--- config.mk ---
export PLATFORM = asap7
export DESIGN_NAME = uart_tx_feeder
export DESIGN_NICKNAME = d
export VERILOG_FILES = /design/src/rtl/uart_pkg.sv /design/src/rtl/uart_byte_fifo.sv /design/src/rtl/uart_tx_feeder.sv
export SDC_FILE = /design/constraint.sdc
export NUM_CORES = 1
export LEC_CHECK = 0
export BUFFER_PORTS_ARGS = -buffer_cell BUFx2_ASAP7_75t_R
export CAP_MARGIN = 30
export CORE_ASPECT_RATIO = 1.1
export CORE_MARGIN = 1
export CORE_UTILIZATION = 62
export CORNER = BC
export CTS_BUF_LIST = BUFx8_ASAP7_75t_R
export DETAILED_ROUTE_END_ITERATION = 6
export PLACE_DENSITY_LB_ADDON = 0.15
export SLEW_MARGIN = 25
export SYNTH_ARGS = -nofsm -noshare
export SYNTH_HDL_FRONTEND = slang
export SYNTH_SLANG_ARGS = --single-unit
--- constraint.sdc ---
# times in ps, capacitances in fF
create_clock -name clk -period 290 [get_ports clk]
set_input_delay 72.5 -clock clk [delete_from_list [all_inputs] [get_ports clk]]
set_output_delay 72.5 -clock clk [all_outputs]
set_load 1 [all_outputs]
--- src/rtl/uart_pkg.sv ---
// Shared definitions for the UART transmit-side blocks: FSM state type and
// common widths used by the feeder and its byte FIFO.
package uart_pkg;

    localparam int BYTE_W = 8;

    // Feeder FSM states. 3-bit encoding; codes 4..7 are unused and are
    // folded back to IDLE by the next-state logic.
    typedef enum logic [2:0] {
        ST_IDLE      = 3'd0,
        ST_LAUNCH    = 3'd1,
        ST_WAIT_DONE = 3'd2,
        ST_GAP       = 3'd3
    } feeder_state_e;

endpackage

--- src/rtl/uart_byte_fifo.sv ---
// Byte FIFO with count-derived full/empty. Pointers wrap naturally because
// DEPTH is a power of two. Head data is visible combinationally on pop_data.
module uart_byte_fifo
    import uart_pkg::*;
#(
    parameter int DEPTH = 8
) (
    input  logic                     clk,
    input  logic                     rst,
    input  logic                     push,
    input  logic [BYTE_W-1:0]        push_data,
    input  logic                     pop,
    output logic [BYTE_W-1:0]        pop_data,
    output logic [$clog2(DEPTH):0]   count,
    output logic                     full,
    output logic                     empty
);

    localparam int AW = $clog2(DEPTH);
    localparam int CW = AW + 1;
    localparam logic [CW-1:0] FULL_CNT = CW'(DEPTH);
    localparam logic [CW-1:0] CNT_ONE  = CW'(1);
    localparam logic [AW-1:0] PTR_ONE  = AW'(1);

    logic [BYTE_W-1:0] mem_q [DEPTH];
    logic [AW-1:0]     wr_ptr_q, wr_ptr_d;
    logic [AW-1:0]     rd_ptr_q, rd_ptr_d;
    logic [CW-1:0]     count_q, count_d;
    logic              push_ok;
    logic              pop_ok;

    assign full     = (count_q == FULL_CNT);
    assign empty    = (count_q == '0);
    assign count    = count_q;
    assign pop_data = mem_q[rd_ptr_q];

    // A push while full or a pop while empty is ignored outright.
    assign push_ok = push && !full;
    assign pop_ok  = pop && !empty;

    // Pointer and occupancy next-state; simultaneous push and pop keep count.
    always_comb begin
        wr_ptr_d = wr_ptr_q;
        rd_ptr_d = rd_ptr_q;
        count_d  = count_q;
        if (push_ok) begin
            wr_ptr_d = wr_ptr_q + PTR_ONE;
        end
        if (pop_ok) begin
            rd_ptr_d = rd_ptr_q + PTR_ONE;
        end
        if (push_ok && !pop_ok) begin
            count_d = count_q + CNT_ONE;
        end else if (!push_ok && pop_ok) begin
            count_d = count_q - CNT_ONE;
        end
    end

    // Pointer and count registers, cleared asynchronously.
    always_ff @(posedge clk or posedge rst) begin
        if (rst) begin
            wr_ptr_q <= '0;
            rd_ptr_q <= '0;
            count_q  <= '0;
        end else begin
            wr_ptr_q <= wr_ptr_d;
            rd_ptr_q <= rd_ptr_d;
            count_q  <= count_d;
        end
    end

    // Storage array is deliberately left without reset; count gates validity.
    always_ff @(posedge clk) begin
        if (push_ok) begin
            mem_q[wr_ptr_q] <= push_data;
        end
    end

endmodule

--- src/rtl/uart_tx_feeder.sv ---
// Feeds a byte-at-a-time UART transmitter from a FIFO. The FSM pops one byte
// into a holding register, raises data-valid until the transmitter reports
// active, waits for a fresh done pulse, then waits for done to fall again so
// the transmitter's cleanup cycle cannot swallow the next launch.
//
// Handshake: a write transfers on a rising clk edge where i_Wr_Valid and
// o_Wr_Ready are both high; o_Wr_Ready depends only on the occupancy count,
// never on i_Wr_Valid or on a pop in the same cycle.
module uart_tx_feeder
    import uart_pkg::*;
#(
    parameter int DEPTH = 8
) (
    input  logic                   clk,
    input  logic                   rst,
    input  logic                   i_Wr_Valid,
    input  logic [7:0]             i_Wr_Byte,
    output logic                   o_Wr_Ready,
    output logic                   o_Overflow,
    output logic [$clog2(DEPTH):0] o_Count,
    output logic                   o_TX_Data_Valid,
    output logic [7:0]             o_TX_Byte,
    input  logic                   i_TX_Active,
    input  logic                   i_TX_Done,
    output logic                   o_Busy
);

    feeder_state_e     state_q, state_d;
    logic              tx_dv_q, tx_dv_d;
    logic [BYTE_W-1:0] tx_byte_q, tx_byte_d;
    logic              tx_done_q, tx_done_d;
    logic              overflow_q, overflow_d;

    logic              fifo_pop;
    logic [BYTE_W-1:0] fifo_rd_data;
    logic              fifo_full;
    logic              fifo_empty;

    uart_byte_fifo #(
        .DEPTH (DEPTH)
    ) u_fifo (
        .clk       (clk),
        .rst       (rst),
        .push      (i_Wr_Valid),
        .push_data (i_Wr_Byte),
        .pop       (fifo_pop),
        .pop_data  (fifo_rd_data),
        .count     (o_Count),
        .full      (fifo_full),
        .empty     (fifo_empty)
    );

    assign o_Wr_Ready      = !fifo_full;
    assign o_Overflow      = overflow_q;
    assign o_TX_Data_Valid = tx_dv_q;
    assign o_TX_Byte       = tx_byte_q;
    assign o_Busy          = (state_q != ST_IDLE) || !fifo_empty;

    // Side registers: overflow flag for a rejected offer, and the previous
    // done level used for rising-edge detection in WAIT_DONE.
    always_comb begin
        overflow_d = i_Wr_Valid && fifo_full;
        tx_done_d  = i_TX_Done;
    end

    // Next-state and output logic for the launch sequencer.
    always_comb begin
        state_d   = state_q;
        tx_dv_d   = 1'b0;
        tx_byte_d = tx_byte_q;
        fifo_pop  = 1'b0;
        case (state_q)
            ST_IDLE: begin
                if (!fifo_empty) begin
                    fifo_pop  = 1'b1;
                    tx_byte_d = fifo_rd_data;
                    tx_dv_d   = 1'b1;
                    state_d   = ST_LAUNCH;
                end
            end
            ST_LAUNCH: begin
                // Hold valid until the transmitter has taken the byte.
                tx_dv_d = 1'b1;
                if (i_TX_Active) begin
                    tx_dv_d = 1'b0;
                    state_d = ST_WAIT_DONE;
                end
            end
            ST_WAIT_DONE: begin
                // Only a fresh rising edge counts; a stale high level does not.
                if (i_TX_Done && !tx_done_q) begin
                    state_d = ST_GAP;
                end
            end
            ST_GAP: begin
                if (!i_TX_Done) begin
                    state_d = ST_IDLE;
                end
            end
            default: begin
                state_d = ST_IDLE;
            end
        endcase
    end

    // State, holding register and side flags, cleared asynchronously.
    always_ff @(posedge clk or posedge rst) begin
        if (rst) begin
            state_q    <= ST_IDLE;
            tx_dv_q    <= 1'b0;
            tx_byte_q  <= '0;
            tx_done_q  <= 1'b0;
            overflow_q <= 1'b0;
        end else begin
            state_q    <= state_d;
            tx_dv_q    <= tx_dv_d;
            tx_byte_q  <= tx_byte_d;
            tx_done_q  <= tx_done_d;
            overflow_q <= overflow_d;
        end
    end

endmodule

### Word-level counts from Yosys, hierarchy flattened

Memory sizes are Yosys's and may differ from the RTL's. A register that Yosys moved wholly into a read port is not among the register bits.
Index checks and enable logic that the tools add are counted.

* eq/ne operators: 8
* bitwise logic cells: 1
* reductions and logical operators: 18
* multiplexer cells: 13
* divide/modulo/power cells: 0
* $lt $le $gt $ge: 0
* shifts and indexed selects: 0
* add/sub/neg operators: 4
* multipliers: 0

Operators with widths (count)
* $mux W3: 4
* $pmux W3 S4: 1
* $mux W4: 2
* $ne A2 B2 Y1 const B: 4
* $add A3 B1 Y3 const B: 2
* $eq A3 B2 Y1 const B: 2
* $logic_and A1 B1 Y1: 6
* $logic_not A1 Y1: 5
* $mux W1: 5
* $add A4 B1 Y4 const B: 1
* $eq A4 B4 Y1 const B: 1
* $logic_not A4 Y1: 1
* $reduce_and A4 Y1: 1
* $sub A4 B1 Y4 const B: 1
* $eq A3 B1 Y1 const B: 1
* $logic_not A3 Y1: 1
* $reduce_bool A3 Y1: 1
* $pmux W1 S2: 1
* $reduce_and A2 Y1: 1
* $reduce_bool A2 Y1: 1
* $logic_or A1 B1 Y1: 1
* $not A1 Y1: 1

* bits in read-only memories: 0
* input port bits: 13
* logic and storage cells: 52
* bits in latches: 0
* bits in registers: 16
* RAM bits: 64
* memories kept: 1

Memories
* u_fifo.mem_q: words 8, width 8, read ports 1, clocked after Yosys merged registers in 1, wr ports 1, line uart_byte_fifo.sv:25 `logic [BYTE_W-1:0] mem_q [DEPTH];`

### Logic depth before layout (Yosys ltp)

Gate-level depths: netlist (run 1).

* word-level depth: 7
* gate-level depth with buffers: 8
* mapped depth without buffers: 7

### Modules after synthesis

Synthesis (run 1) repeated with hierarchy kept, for this count alone.

* cell total of the unflattened synthesis: 457
* area, all modules: 61.265 um^2

Modules (own cells, without submodules)
* uart_byte_fifo: cells an instance 398, area each 52.707 um^2, seq. area each 22.453 um^2, times used 1
* uart_tx_feeder: cells an instance 59, area each 8.558 um^2, seq. area each 4.928 um^2, times used 1

### Least setup slack after synthesis (run 1)

OpenSTA, ideal clock, no wires.

* kind: register -> register
* start point: reg u_fifo.count_q[1] (netlist: u_fifo.count[1])
* end point: reg u_fifo.count_q[2] (netlist: u_fifo.count[2])
* arrival: 226.3 ps
* cell stages (with the launch flop): 9
* slack: 49.0 ps
* buffers on the path: 1
* library setup time: 14.7 ps
* clock period less this slack: 241.0 ps
* cells stage by stage: DFFASRHQNx1 -> AND4x2 -> OR2x2 -> BUFx2 -> AND2x2 -> FAx1 -> AND3x1 -> AO21x1 -> XNOR2x2

* cells in the longest elaborated chain, start to end: 7
* elaborated cells on any way between the ends: 17

RTL lines
* start: declaration: line uart_byte_fifo.sv:28 `logic [CW-1:0] count_q, count_d;`
* start signal: assignment: line uart_byte_fifo.sv:68 `count_q <= count_d;`
* $logic_not A4 Y1: line uart_byte_fifo.sv:33 `assign empty = (count_q == '0);`
* $mux W1: line uart_tx_feeder.sv:74 `if (!fifo_empty) begin`
* $mux W1: line uart_tx_feeder.sv:72 `case (state_q)`
* $logic_and A1 B1 Y1: line uart_byte_fifo.sv:39 `assign pop_ok = pop && !empty;`
* $logic_not A1 Y1: line uart_byte_fifo.sv:52 `if (push_ok && !pop_ok) begin`
* $logic_and A1 B1 Y1: line uart_byte_fifo.sv:52
* $mux W4 / $reduce_bool A2 Y1 (equally long branches)

Several ways; a longest one is shown, not always the timed one. The select of a mux whose other input is x is not followed.
A chain may end at the register's enable or synchronous reset.

### Worst setup path in the final report (run 1)

* start point: reg u_fifo.count_q[1] (netlist: u_fifo.count[1])
* end point: out o_Busy

* cells in the longest elaborated chain, start to end: 3

RTL lines
* $logic_not A4 Y1: line uart_byte_fifo.sv:33
* $logic_not A1 Y1: line uart_tx_feeder.sv:57 `assign o_Busy = (state_q != ST_IDLE) || !fifo_empty;`
* $logic_or A1 B1 Y1: line uart_tx_feeder.sv:57
* end: declaration: line uart_tx_feeder.sv:25 `output logic o_Busy`

No other way between the ends.

==> qor.yml, run 1 <==
finalSetupViolCount: 0
cts_resized: 0
cp-end-kind: "output pin"
fmax_ghz: 3.95
dp_hpwl_um: 689
drv_slew: 0
min_period_ps: 253
wl_m2_um: 393
diodes: 0
dr.pass1.iters: 4
die-area_um2: 138
die_y_um: 12.2
io_buffers: 28
layout-drive-gt1-share_pct: 27.8
clock_latency_ps: 42
peakVddDrop_mv: 10.4
core_area_um2: 92.2
clock_sinks: 87
status: "finished clean"
cts_setup_buffers: 0
die_x_um: 11.3
cp_max_fo: 6
final_cell_mix: "DFFHQNx1 (64), INVx1 (56), AO21x1 (55)"
drv_cap: 0
track_usage_pct: 9.37
final_cells: 552
ant_nets: 0
synthTopCellsByArea: "DFFHQNx1 (32%), DFFASRHQNx1 (15%), AO21x1 (8.2%), NOR2x1 (8.0%), NAND2x1 (6.7%)"
yosysTopAreaCell: "DFFHQNx1"
seq_area_frac_synth_pct: 46.4
async_flop_share_pct: 26.4
grt_max_degree: 26
syn_area_per_cell_um2: 0.137
place.gp.congestion: 0.535
finalNetCount: 487
syn_area_um2: 59.0
grt_pass1_vias: 3390
wl_m4_um: 91
cp_slowest_cell: "DFFASRHQNx1"
rsz0062_at_grt: "false"
io_pins: 29
cts.clk_slew.worst_paths_ps: 13
critPathKind: "reg2out"
start_util_pct: 63.9
whs_ps: 32.6
syn_inst: 431
cp.arrival_ps: 181
fin_tns_setup_ps: 0
drcViolationCount: 0
ys.flop_type: "DFFHQNx1"
postCtsHoldBufs: 0
finalWirelength_um: 986
stdcell_area_um2: 63.5
finalClockSkew_ps: 2.64
clockBufferDepth: 2
final_common_cell: "DFFHQNx1"
critPathMaxStageDelay_ps: 65
ys_types: 27
yosys_warnings: 1
synth.top_cell.area_share_pct: 31.7
p_leak_uw: 0.0353
cts_tree: "built"
drt_iter0_drc: 74
hold_viol_final: 0
place_area_um2: 61.5
h-tree-depth: 3
rows: 37
num_vias: 3624
area_growth_pct: 7.71
viasPerCell: 6.57
cp_cell_sequence: "AND4x2 -> AND3x1 -> INVx1 -> BUFx2"
ys_seq_elements: 87
required_ps: 218
critical_path_buf_inv_count: 2
numCtsBuffers: 9
fin_crit_sh_pct: 87.4
relSlewSlack_pct: 56.9
clock_tree.root_cell: "BUFx8"
grt_pass1_wl_um: 1630
dr_wl_m3_um: 484
critPathLaunchType: "flip-flop"
critical_path.top_delay_family: "flip-flops"
placed_cells: 536
power_density_nw_per_um2: 38700
grt_overflow: 0
hold_path.class: "in2reg"
tightest_slew_ps: 138
wl_per_cell_um: 1.79
logic make-up (layout without fill, tap and decap cells):
kind of cell	after synthesis	after routing	share of synthesized area, %
other	1	23	0.0742
AO/OA/AOI/OAI	124	124	21.0
AND/OR/NAND/NOR	128	128	20.0
XOR/XNOR	8	8	2.18
flip-flops	87	87	46.4
adder cells (fa/ha/maj)	1	1	0.346
buffers and inverters	82	107	9.99
routing by layer:
metal  part of all wire, %  track usage (%)  up-vias
M1                       -                -     1472
M2                      40             22.0     1982
M3                      49             18.6      151
M4                     9.2             2.74       19
M5                     1.6             2.59        0
M6                       0                0        0
M7                       0                0        -
registers in the layout (all words and copies together), names as in the netlist, 2 cells and up:
signal           count
state_q              2
u_fifo.count         4
u_fifo.rd_ptr_q      3
u_fifo.wr_ptr_q      3
u_fifo.mem_q        64
o_TX_Byte            8
Yosys cell counts, types with 2 or more instances:
| library cell | count |
|---|---|
| AND2x2 | 5 |
| AND3x1 | 7 |
| AND4x1 | 2 |
| AO21x1 | 55 |
| AO21x2 | 4 |
| BUFx12f | 5 |
| BUFx2 | 11 |
| BUFx3 | 4 |
| BUFx6f | 7 |
| DFFASRHQNx1 | 23 |
| DFFHQNx1 | 64 |
| INVx1 | 55 |
| NAND2x1 | 45 |
| NOR2x1 | 54 |
| OA211x2 | 33 |
| OA21x2 | 28 |
| OAI21x1 | 4 |
| OR5x1 | 9 |
| XNOR2x2 | 8 |
path summary, 6_finish.rpt:
check / startpoint / to / slack [ps] / cells past startpoint
min in group asynchronous: rst / u_fifo.rd_ptr_q[0] / 63 / 2
max in group asynchronous: rst / o_TX_Byte[2] / 202 / 2
max reg2reg: u_fifo.count[1] / u_fifo.count[2] / 47 / 7
min: i_TX_Done / tx_done_q / 33 / 1
max: u_fifo.count[1] / o_Busy / 37 / 4
min reg2reg: u_fifo.mem_q[2][2] / u_fifo.mem_q[2][2] / 47 / 2
where the power goes:
group	switching, uW	internal, uW	leakage (uW)
sequential	206	869	0.0125
combinational	476	591	0.0211
clock	164	151	0.00168
through the flow:
step	worst slack, ps	util, %	power (uW)
2_1_floorplan	49.0	-	2060
3_3_place_gp	54.1	66.6	2140
3_5_place_dp	49.3	66.6	2150
4_1_cts	36.3	68.8	2460
5_1_grt	31.3	68.8	2540
6_report	36.6	68.8	2460
area by class of cell:
type,count,area (um2)
fill,499,28.7
timing repair buffer,36,2.86
inverter,55,2.41
tie,23,1.01
sequential,87,27.4
tap,74,2.16
clock buffer,9,1.57
clock inverter,7,0.481
multi-input combinational,261,25.6
No activity file was read; power rests on OpenSTA's default activity.
==> inputs of run 2 (changes only) <==
Settings changed: CORE_UTILIZATION 62 to 60, CTS_BUF_LIST BUFx8_ASAP7_75t_R to unset.
==> run 2 against run 1 <==
  * Maximum frequency decreased by 4.9%
  * Total power increased by 0.40%
  * Via count increased by 1.2%
  * Sequential power about the same
  * Flip-flop and latch count unchanged
  * Design area decreased by 0.14%
  * Register-to-register slack got worse by 8 ps
  * Critical endpoint unchanged
==> qor.yml, run 2 (synthesis gave the netlist of run 1 again) <==
grt_pass1_wl_um: 1640  # +0.74%
fin_tns_setup_ps: 0  # unchanged
hold_path.class: "in2reg"
tightest_slew_ps: 157  # +18.8 ps
peakVddDrop_mv: 16.2  # +56%
numCtsBuffers: 9  # unchanged
clock_sinks: 87  # unchanged
num_vias: 3666  # +1.2%
dr_wl_m3_um: 492  # +1.7%
min_to: "tx_done_q"
finalNetCount: 485  # -0.41%
cts.clk_slew.worst_paths_ps: 32  # +19 ps
multi_input_area_um2: 25.6  # unchanged
min_period_ps: 266  # +13.1 ps
final_common_cell: "DFFHQNx1"
rows: 38  # +2.7%
critPathKind: "reg2out"
worstReg2RegStart: "u_fifo.count[1]"
drcViolationCount: 0  # unchanged
wl_m4_um: 80  # -12%
track_usage_pct: 9.08  # -0.28 points
relSlewSlack_pct: 51.0  # -5.9 points
h-tree-depth: 3  # unchanged
io_pins: 29  # unchanged
status: "finished clean"
hold_viol_final: 0  # unchanged
final_cell_mix: "DFFHQNx1 (64), INVx1 (55), AO21x1 (55)"
diodes: 0  # unchanged
drt_iter0_drc: 123  # +66%
postCtsHoldBufs: 0  # unchanged
fmax_ghz: 3.75  # -4.9%
clock_tree.root_cell: "BUFx2"
start_util_pct: 61.2  # -2.8 points
grt_overflow: 0  # unchanged
finalWirelength_um: 1010  # +1.9%
cp-end-kind: "output pin"
area_growth_pct: 7.57
core_area_um2: 96.4  # +4.5%
die_y_um: 12.4  # +1.4%
place.gp.congestion: 0.550  # +2.8%
total_power_uw: 2470  # +0.40%
r2r_cells: 7  # unchanged
drv_cap: 0  # unchanged
seqCellArea_um2: 27.4  # unchanged
p_leak_uw: 0.0352  # -0.11%
dp_hpwl_um: 679  # -1.4%
r2r_end: "u_fifo.count[2]"
wl_per_cell_um: 1.82  # +1.9%
min_from: "i_TX_Done"
grt_pass1_vias: 3408  # +0.53%
cp_max_fo: 6  # unchanged
cts_resized: 0  # unchanged
largest_reg_flops: 64  # unchanged
die-area_um2: 142  # +2.7%
cts_tree: "built"
cts_setup_buffers: 0  # unchanged
dp_slack_ps: 48.3  # -1.01 ps
holdPathStages: 1  # unchanged
rsz0062_at_grt: "false"
r2r_slack_ps: 40  # -8 ps
fin_ws_ps: 23.5  # -13.1 ps
cp.arrival_ps: 194  # +13 ps
finalClockSkew_ps: 4.44  # +1.80 ps
die_x_um: 11.5  # +1.4%
viasPerCell: 6.64  # +1.2%
whs_ps: 19.9  # -12.7 ps
clockBufferDepth: 2  # unchanged
grt_max_degree: 68  # +160%
largest-register: "u_fifo.mem_q"
power_density_nw_per_um2: 38900  # +0.54%
layout-drive-gt1-share_pct: 27.7  # -0.093 points
fin_crit_sh_pct: 91.9  # +4.5 points
nFillCells: 527  # +5.6%
clock_latency_ps: 49  # +7 ps
finalSetupViolCount: 0  # unchanged
ant_nets: 0  # unchanged
dr.pass1.iters: 4  # unchanged
drv_slew: 0  # unchanged
required_ps: 218  # about the same
io_buffers: 28  # unchanged
critPathLaunchType: "flip-flop"
wl_m2_um: 402  # +2.3%
[run 2: changes by cell type in the layout (fill, tap and decap cells not counted), sizes merged]
cell / before / now
INV: 62 / 57
BUF: 45 / 48
[run 2: metrics by stage]
stage                     instances  utilization (%)  area (um2)
after floorplan                 453                -        59.9
after global placement          536             63.6        61.3
after detailed placement        536             63.6        61.3
after CTS                       552             65.8        63.4
after global routing            552             65.8        63.4
final                           552             65.8        63.4
[run 2: power by group]
part	internal [uW]	leakage, uW	switching (uW)
Combinational	590	0.0210	489
Clock	170	0.00174	160
Sequential	864	0.0125	192
Total	1620	0.0352	841
[run 2: worst max-delay path by stage]
stage,start,endpoint,cells past startpoint
after detailed placement,u_fifo.count[1],u_fifo.count[2],7
after CTS,u_fifo.count[1],o_Busy,4
after floorplan,u_fifo.count[1],u_fifo.count[2],8
after global placement,u_fifo.count[1],u_fifo.count[2],7
final,u_fifo.count[1],o_Busy,4
after global routing,u_fifo.count[1],o_Busy,4
[run 2: area by class of cell]
cell class                 instances  area share, %
sequential                        87           43.2
multi-input combinational        261           40.4
timing repair buffer              34           4.23
inverter                          55           3.79
tap                               76           3.49
clock buffer                      14           3.01
tie                               23           1.59
clock inverter                     2          0.276
[run 2: metal layers]
layer  track usage [%]  vias to the layer above  share of wire (%)
M3                18.4                      179                 49
M7                   0                        -                  0
M6                   0                        0                  0
M5                3.32                        0                2.9
M1                   -                     1468                  -
M2                21.0                     1994                 40
M4                1.89                       25                8.0
[run 2: worst max-delay path: stages, from the launching register on]
cell and delay, ps:
DFFASRHQNx1 70, AND4x2 36, AND3x1 19, INVx1 5, BUFx2 13
